[src/rtl/len_cnt_pkg.sv]
// Shared length-counter definitions: index width, index type and the 2A03 length table.
package len_cnt_pkg;

  localparam int LEN_IDX_W = 5;

  typedef logic [LEN_IDX_W-1:0] len_idx_t;

  localparam logic [7:0] LEN_TABLE [0:31] = '{
    8'd10,  8'd254, 8'd20,  8'd2,   8'd40,  8'd4,   8'd80,  8'd6,
    8'd160, 8'd8,   8'd60,  8'd10,  8'd14,  8'd12,  8'd26,  8'd14,
    8'd12,  8'd16,  8'd24,  8'd18,  8'd48,  8'd20,  8'd96,  8'd22,
    8'd192, 8'd24,  8'd72,  8'd26,  8'd16,  8'd28,  8'd32,  8'd30
  };

endpackage

[src/rtl/len_lut.sv]
// Combinational length-table lookup, shared by every channel's length counter.
module len_lut
  import len_cnt_pkg::*;
(
  input  len_idx_t   idx_i,
  output logic [7:0] len_o
);

  always_comb begin
    len_o = LEN_TABLE[idx_i];
  end

endmodule

[src/rtl/apu_length_counter.sv]
// 2A03 APU per-channel length counter with halt bit and channel-active gate.
// Optional debug freeze input and dropped-load flag under `LEN_CNT_DBG_EN.
module apu_length_counter
  import len_cnt_pkg::*;
#(
  parameter int   CNT_W    = 8,
  parameter logic HALT_RST = 1'b0
) (
  input  logic             clk,
  input  logic             res,
  input  logic             ena,
  input  logic             ld,
  input  len_idx_t         ld_idx,
  input  logic             halt_wr,
  input  logic             halt_in,
  input  logic             hf_tick,
  output logic [CNT_W-1:0] cnt,
  output logic             active
`ifdef LEN_CNT_DBG_EN
  ,
  input  logic             dbg_frz,
  output logic             dbg_ld_drop
`endif
);

  // The table is 8 bits wide; a narrower counter would truncate it.
  if (CNT_W < 8) begin : g_cnt_w_chk
    $error("apu_length_counter: CNT_W must be at least 8");
  end

  logic [CNT_W-1:0] cnt_q, cnt_d;
  logic             halt_q;
  logic [7:0]       lut_len;
  logic             frz;
  logic             eff;
  logic             drop_d;

  len_lut u_lut (
    .idx_i (ld_idx),
    .len_o (lut_len)
  );

`ifdef LEN_CNT_DBG_EN
  assign frz = dbg_frz;
`else
  assign frz = 1'b0;
`endif

  // A tick only counts when not halted (pre-edge halt) and the count is nonzero.
  assign eff = hf_tick && !halt_q && (cnt_q != '0) && !frz;

  always_comb begin
    cnt_d  = cnt_q;
    drop_d = 1'b0;
    if (!ena) begin
      cnt_d  = '0;
      drop_d = ld;
    end else if (eff) begin
      cnt_d  = cnt_q - CNT_W'(1);
      drop_d = ld;
    end else if (ld) begin
      cnt_d  = CNT_W'(lut_len);
    end else begin
      cnt_d  = cnt_q;
    end
  end

  always_ff @(posedge clk) begin
    if (res) begin
      cnt_q  <= '0;
      halt_q <= HALT_RST;
    end else begin
      cnt_q <= cnt_d;
      if (halt_wr) begin
        halt_q <= halt_in;
      end
    end
  end

`ifdef LEN_CNT_DBG_EN
  logic drop_q;

  always_ff @(posedge clk) begin
    if (res) begin
      drop_q <= 1'b0;
    end else begin
      drop_q <= drop_d;
    end
  end

  assign dbg_ld_drop = drop_q;
`endif

  assign cnt    = cnt_q;
  assign active = (cnt_q != '0);

endmodule

[config.mk]
export PLATFORM = asap7
export DESIGN_NAME = apu_length_counter
export DESIGN_NICKNAME = d
export VERILOG_FILES = /design/src/rtl/len_cnt_pkg.sv /design/src/rtl/len_lut.sv /design/src/rtl/apu_length_counter.sv
export SDC_FILE = /design/constraint.sdc
export NUM_CORES = 1
export LEC_CHECK = 0
export ABC_AREA = 1
export BUFFER_PORTS_ARGS = -buffer_cell BUFx4_ASAP7_75t_R
export CORE_MARGIN = 1
export CORE_UTILIZATION = 39
export CORNER = WC
export DETAILED_ROUTE_END_ITERATION = 8
export HOLD_SLACK_MARGIN = 15.0
export PLACE_DENSITY = 0.67
export REMOVE_ABC_BUFFERS = 1
export SETUP_SLACK_MARGIN = 30.0
export SLEW_MARGIN = 20
export SYNTH_ARGS = -nofsm -noshare
export SYNTH_HDL_FRONTEND = slang
export SYNTH_SLANG_ARGS = --single-unit
[constraint.sdc]
# times in ps, capacitances in fF
create_clock -name clk -period 510 [get_ports clk]
set_input_delay 51 -clock clk [delete_from_list [all_inputs] [get_ports clk]]
set_output_delay 51 -clock clk [all_outputs]
set_load 1 [all_outputs]
==> qor.yml, run 1 <==
run_status:
  status: "completed"
floorplan:
  io_pins: 21
  start_util_pct: 39.84
  coreArea_um2: 35.60
  die_y_um: 8.031
  dieArea_um2: 64.50
  rows: 22
  die_w_um: 8.031
clocking:
  cts_buffers: 3
  path_clk_slew_ps: 28
  cts_hold_buf: 0
  cts_sinks: 9
  cts_tree: "built"
  clk_latency_ps: 57
  root_buffer: "BUFx2"
  h-tree-depth: 1
  postCtsSetupBuffers: 0
  cts_resized: 0
  cts_max_path_buffers: 2
drt:
  route.detailed.vias_per_inst: 5.270
  via_count: 1033
  drc: 0
  wl_per_cell_um: 1.240
  first_pass_iters: 2
  routed_wl_um: 243
  drt_iter0_markers: 7
  ant_nets: 0
  wl_m2_um: 97
  m3_length_um: 120
  route.m4.wl_um: 13
logic_synthesis:
  synth_top_area_cell: "DFFHQNx1"
  synth_area_leaders: "DFFHQNx1 (18%), NAND2x1 (12%), AOI21x1 (12%)"
  synth_commonest_cells: "INVx1 (20), NAND2x1 (19), AOI21x1 (14), NOR2x1 (14), OAI21x1 (13)"
  yosysWarnings: 1
  yosysMostFrequentCell: "INVx1"
  synthCells: 133
  synth_top_area_share_pct: 18.50
  ys_types: 20
  ys_ff_latch: 9
  postSynthAreaPerCell_um2: 0.1067
  ys_seq_area_share_pct: 18.50
  async_flop_share_pct: 0
  netlist_area_um2: 14.19
  synth-main-ff-cell: "DFFHQNx1"
worst_setup_path:
  arrival_ps: 429
  crit_fanout: 8
  cp-end-kind: "flip-flop"
  critPathLaunchType: "flip-flop"
  reg2reg_depth: 7
  cp.required_ps: 543
  crit_type: "reg -> reg"
min_path:
  min_path_cells: 2
  hold_path.class: "in -> reg"
placement:
  portBuffers: 20
  dp_hpwl_um: 218.3
  dp.cells: 192
  place_congestion: 0.4737
flow_run:
  cap_violations: 0
sta:
  fin_crit_ps: 395.5
  fmax_mhz: 2528
  finalHoldViolCount: 0
  fin_crit_sh_pct: 77.55
  relSlewSlack_pct: 60.13
  rsz0062_at_grt: "false"
  clock_skew_ps: 4.201
  drv_slew: 0
  worst_pin_slew_ps: 127.6
  final-setup-viol-count: 0
  tns_ps: 0
final_layout:
  fin_cells: 196
  area_growth_pct: 22.92
  fin_nets: 165
  layout-drive-gt1-share_pct: 33.55
  num_antenna_cells: 0
grt:
  globalRouteOverflowTotal: 0
  grt_pass1_vias: 1057
  grt_max_degree: 11
  grt_pass1_wl_um: 436
  grt_usage_pct: 5.177
power_and_ir_drop:
  power_density_nw_per_um2: 3518
  p_leak_nw: 203.9
  max-vdd-ir-drop_v: 0.0009078
[report_power, final]
part | internal [W] | total, W | switching [W]
clock | 0.00000616 | 0.0000118 | 0.00000563
sequential | 0.0000181 | 0.0000195 | 0.00000136
combinational | 0.0000141 | 0.0000301 | 0.0000159
total | 0.0000383 | 0.0000614 | 0.0000228
[worst max-delay path, stage by stage, from the launching register on]
cell	delay, ps
DFFHQNx1	106
NAND2x2	43
NOR2x2	32
AOI21x1	68
INVx1	54
NOR2x1	28
AOI21x1	20
AOI21x1	20
[flip-flops by register name (all words and copies together) (netlist names)]
signal / flops
cnt: 8
halt_q: 1
[layout by cell type, fill, tap and decap left out]
cell type,n
OR2x2,1
INVx4,1
XNOR2x2,2
AND2x2,7
OA211x2,1
OAI21x1,13
NAND2x2,1
INVx2,1
NOR2x2,2
NAND2x1,19
AO21x1,9
NOR2x1,14
BUFx4,20
AOI21x1,14
NOR3x1,1
OA21x2,8
DFFHQNx1,9
INVx1,20
BUFx2,4
NAND3x1,2
XOR2x2,3
[path summary, 6_finish.rpt]
| check | startpoint | end | slack [ps] |
|---|---|---|---|
| worst min-delay path | halt_in | halt_q | 54 |
| worst max-delay path | cnt[0] | cnt[3] | 115 |
| worst max register to register | cnt[0] | cnt[3] | 115 |
| worst min register to register | cnt[7] | cnt[7] | 108 |
[area by class of cell]
| cell class | instances | area (µm²) |
|---|---|---|
| Timing Repair Buffer | 20 | 2.041 |
| Tap cell | 44 | 1.283 |
| Inverter | 22 | 1.021 |
| Fill cell | 205 | 18.17 |
| Clock buffer | 4 | 0.2916 |
| Sequential cell | 9 | 2.624 |
| Multi-Input combinational cell | 97 | 10.18 |
[metrics by stage]
step / util (%) / instance area, µm² / hold slack (ps) / setup slack, ps / power, W
global route: 48.98 / 17.44 / 48.83 / 92.09 / 0.00006419
CTS: 48.98 / 17.44 / 53.02 / 114.1 / 0.00006183
finish: 48.98 / 17.44 / 53.93 / 114.5 / 0.00006135
detailed placement: 48.16 / 17.15 / 108.9 / 112.6 / 0.00005033
floorplan: - / 13.82 / 74.60 / 137.6 / 0.00004284
global placement: 48.16 / 17.15 / 108.9 / 122.5 / 0.00005012
[cells by family after synthesis]
family | share of synthesized area [%]
XOR/XNOR | 5.653
AO/OA/AOI/OAI | 34.33
flip-flops | 18.50
buffers and inverters | 9.764
AND/OR/NAND/NOR | 31.76
[metal layers]
metal / part of all wire, % / global-route usage, % / up-vias
M3: 49 / 10.31 / 34
M6: 0 / 0 / 0
M2: 40 / 10.78 / 529
M1: - / - / 458
M7: 0 / 0 / -
M4: 5.3 / 1.196 / 12
M5: 4.9 / 2.974 / 0
Note: power is estimated with default switching activity, not from simulation.
==> run 2, diff against run 1 <==
--- a/config.mk
+++ b/config.mk
@@ -5,14 +5,14 @@
 export SDC_FILE = /design/constraint.sdc
 export NUM_CORES = 1
 export LEC_CHECK = 0
-export ABC_AREA = 1
+export ABC_AREA = 0
 export BUFFER_PORTS_ARGS = -buffer_cell BUFx4_ASAP7_75t_R
 export CORE_MARGIN = 1
 export CORE_UTILIZATION = 39
 export CORNER = WC
 export DETAILED_ROUTE_END_ITERATION = 8
 export HOLD_SLACK_MARGIN = 15.0
-export PLACE_DENSITY = 0.67
+export PLACE_DENSITY = 0.7
 export REMOVE_ABC_BUFFERS = 1
 export SETUP_SLACK_MARGIN = 30.0
 export SLEW_MARGIN = 20
==> constraint.sdc (replaced) <==
# times in ps, capacitances in fF
create_clock -name clk -period 355 [get_ports clk]
set_input_delay 35.5 -clock clk [delete_from_list [all_inputs] [get_ports clk]]
set_output_delay 35.5 -clock clk [all_outputs]
set_load 1 [all_outputs]
==> qor.yml, run 2 <==
final_layout:
  layout-drive-gt1-share_pct: 47.68  # +14 points
  fin_cells: 191  # -2.6%
  fillers: 180  # -12%
  fin_nets: 164  # -0.61%
  seq_area_um2: 2.624  # unchanged
  layout_commonest_cell: "BUFx4"
  num_antenna_cells: 0  # unchanged
  layout_common_cells: "BUFx4 (19), BUFx2 (17), INVx1 (15)"
  area_growth_pct: 33.44
  multiInputGateArea_um2: 8.661  # -15%
  largest_reg_flops: 8  # unchanged
power_and_ir_drop:
  max-vdd-ir-drop_v: 0.002960  # +230%
  p_leak_nw: 224.6  # +10%
  power_density_nw_per_um2: 4714  # +34%
clocking:
  cts_max_path_buffers: 2  # unchanged
  root_buffer: "BUFx2"
  cts_buffers: 3  # unchanged
  h-tree-depth: 1  # unchanged
  path_clk_slew_ps: 30  # about the same
  clk_latency_ps: 57  # about the same
  cts_tree: "built"
  cts_sinks: 9  # unchanged
logic_synthesis:
  postSynthAreaPerCell_um2: 0.1094  # +2.5%
  ys_types: 30  # +50%
  synth_area_leaders: "DFFHQNx1 (21%), AND2x2 (6.9%), NAND2x1 (6.9%)"
  synth_top_area_share_pct: 20.69  # +2.2 points
  synth_comb_area_leader: "simple AND/OR/NAND/NOR gates"
  synth-compound-area-share_pct: 32.18  # -2.1 points
  synthAdderAreaFrac_pct: 0  # unchanged
  yosysMostFrequentCell: "INVx1"
  ys_seq_area_share_pct: 20.69  # +2.2 points
  synth_commonest_cells: "INVx1 (16), AND2x2 (10), NAND2x1 (10), DFFHQNx1 (9), AO21x1 (8)"
  yosysWarnings: 1  # unchanged
  ys_ff_latch: 9  # unchanged
  netlist_area_um2: 12.69  # -11%
  synth-main-ff-cell: "DFFHQNx1"
  async_flop_share_pct: 0  # unchanged
  synth_top_area_cell: "DFFHQNx1"
  synthCells: 116  # -13%
  synth_simple_gate_area_share_pct: 35.29  # +3.5 points
  synth_xor_area_share_pct: 0  # -5.7 points
sta:
  relSlewSlack_pct: 73.29  # +13 points
  fin_crit_sh_pct: 89.74  # +12 points
  worst_pin_slew_ps: 85.49  # -42.10 ps
  finalHoldViolCount: 0  # unchanged
  rsz0062_at_grt: "true"
  fin_crit_ps: 318.6  # -76.92 ps
  fmax_mhz: 3139  # +24%
  tns_ps: 0  # unchanged
  drv_slew: 0  # unchanged
  clock_skew_ps: 3.184  # -1.017 ps
  holdWs_ps: 37.36  # -16.57 ps
  final-setup-viol-count: 0  # unchanged
worst_setup_path:
  reg2reg_depth: 5  # -2
  critPathLaunchType: "flip-flop"
  arrival_ps: 372  # -56 ps
  crit_type: "reg -> reg"
  cp-end-kind: "flip-flop"
  cp.required_ps: 409  # -134 ps
  crit_fanout: 8  # unchanged
  critPathSlowestCell: "DFFHQNx1"
  critPathMaxStageDelay_ps: 83  # -23 ps
  cp_cell_sequence: "AND4x2 > AOI21x1 > BUFx2 > AO32x1 > OA21x2"
drt:
  ant_nets: 0  # unchanged
  via_count: 1188  # +15%
  wl_per_cell_um: 1.435  # +16%
  route.detailed.vias_per_inst: 6.220  # +18%
  first_pass_iters: 2  # unchanged
  routed_wl_um: 274  # +13%
  drt_iter0_markers: 27  # +20
  drc: 0  # unchanged
floorplan:
  die_y_um: 7.703  # -4.1%
  coreArea_um2: 30.62  # -14%
  start_util_pct: 41.43  # +1.6 points
  dieArea_um2: 59.34  # -8.0%
  io_pins: 21  # unchanged
  rows: 20  # -9.1%
  die_w_um: 7.703  # -4.1%
placement:
  place_congestion: 0.4842  # +2.2%
  dp.cells: 179  # -6.8%
  portBuffers: 20  # unchanged
  dp_hpwl_um: 222.2  # +1.8%
min_path:
  hold_path.class: "in -> reg"
  min_path_cells: 3  # +1
grt:
  grt_max_degree: 14  # +3
  grt_pass1_wl_um: 450  # +3.2%
  grt_pass1_vias: 1074  # +1.6%
  grt_usage_pct: 5.818  # +0.64 points
  globalRouteOverflowTotal: 0  # unchanged
flow_run:
  cap_violations: 0  # unchanged
run_status:
  status: "completed"
run 2: worst paths after layout:
check	slack [ps]	end	startpoint
hold reg to reg	140	cnt[7]	cnt[7]
hold / removal	37	cnt[7]	ena
setup reg to reg	36	cnt[4]	cnt[5]
setup / recovery	36	cnt[4]	cnt[5]
run 2: per-stage QoR:
| step | power, W | instance area, µm² | worst slack (ps) | utilization (%) |
|---|---|---|---|---|
| after floorplan | 0.00004849 | 12.00 | 11.11 | - |
| after global placement | 0.00005962 | 15.86 | 26.45 | 51.81 |
| after detailed placement | 0.00005987 | 15.86 | 24.28 | 51.81 |
| after CTS | 0.00007687 | 16.18 | 28.58 | 52.86 |
| after global routing | 0.00008262 | 16.93 | 25.26 | 55.29 |
| final | 0.00007980 | 16.93 | 36.42 | 55.29 |
run 2: repair_timing:
action	in CTS	in global routing
setup buffers	0	8
hold endpoints to repair	0	0
hold buffers	0	0
resized for setup	2	8
endpoints found under the setup margin	5	7
pin swaps	4	5
run 2: worst max-delay path: cells and delay by family, from the launching register on:
family	cells	cell delay [ps]
buffers and inverters	1	43
AOI/OAI and AO/OA	3	124
DFF	1	83
and+or+nand+nor	1	65
run 2: where the power goes:
part	switching, W	internal (W)	total (W)
combinational	0.0000168	0.0000190	0.0000360
clock	0.00000860	0.00000886	0.0000175
sequential	0.000000790	0.0000256	0.0000264
total	0.0000262	0.0000534	0.0000798
run 2: routing by layer:
layer	share of wire, %	wire (µm)	GRT usage (%)
M7	0	0	0
M6	0	0	0
M5	3.3	9	2.237
M4	7.3	20	1.272
M3	50	136	11.71
M2	39	108	12.94
run 2: layout make-up:
class	instances	area share, %
multi-input combinational	83	51.16
timing repair buffer	37	19.81
sequential	9	15.50
tap	40	6.891
inverter	18	4.910
clock buffer	4	1.723
run 2: kinds of logic after synthesis:
logic type,after synthesis
flops,9
buf+inv,24
simple gates,48
compound gates,35
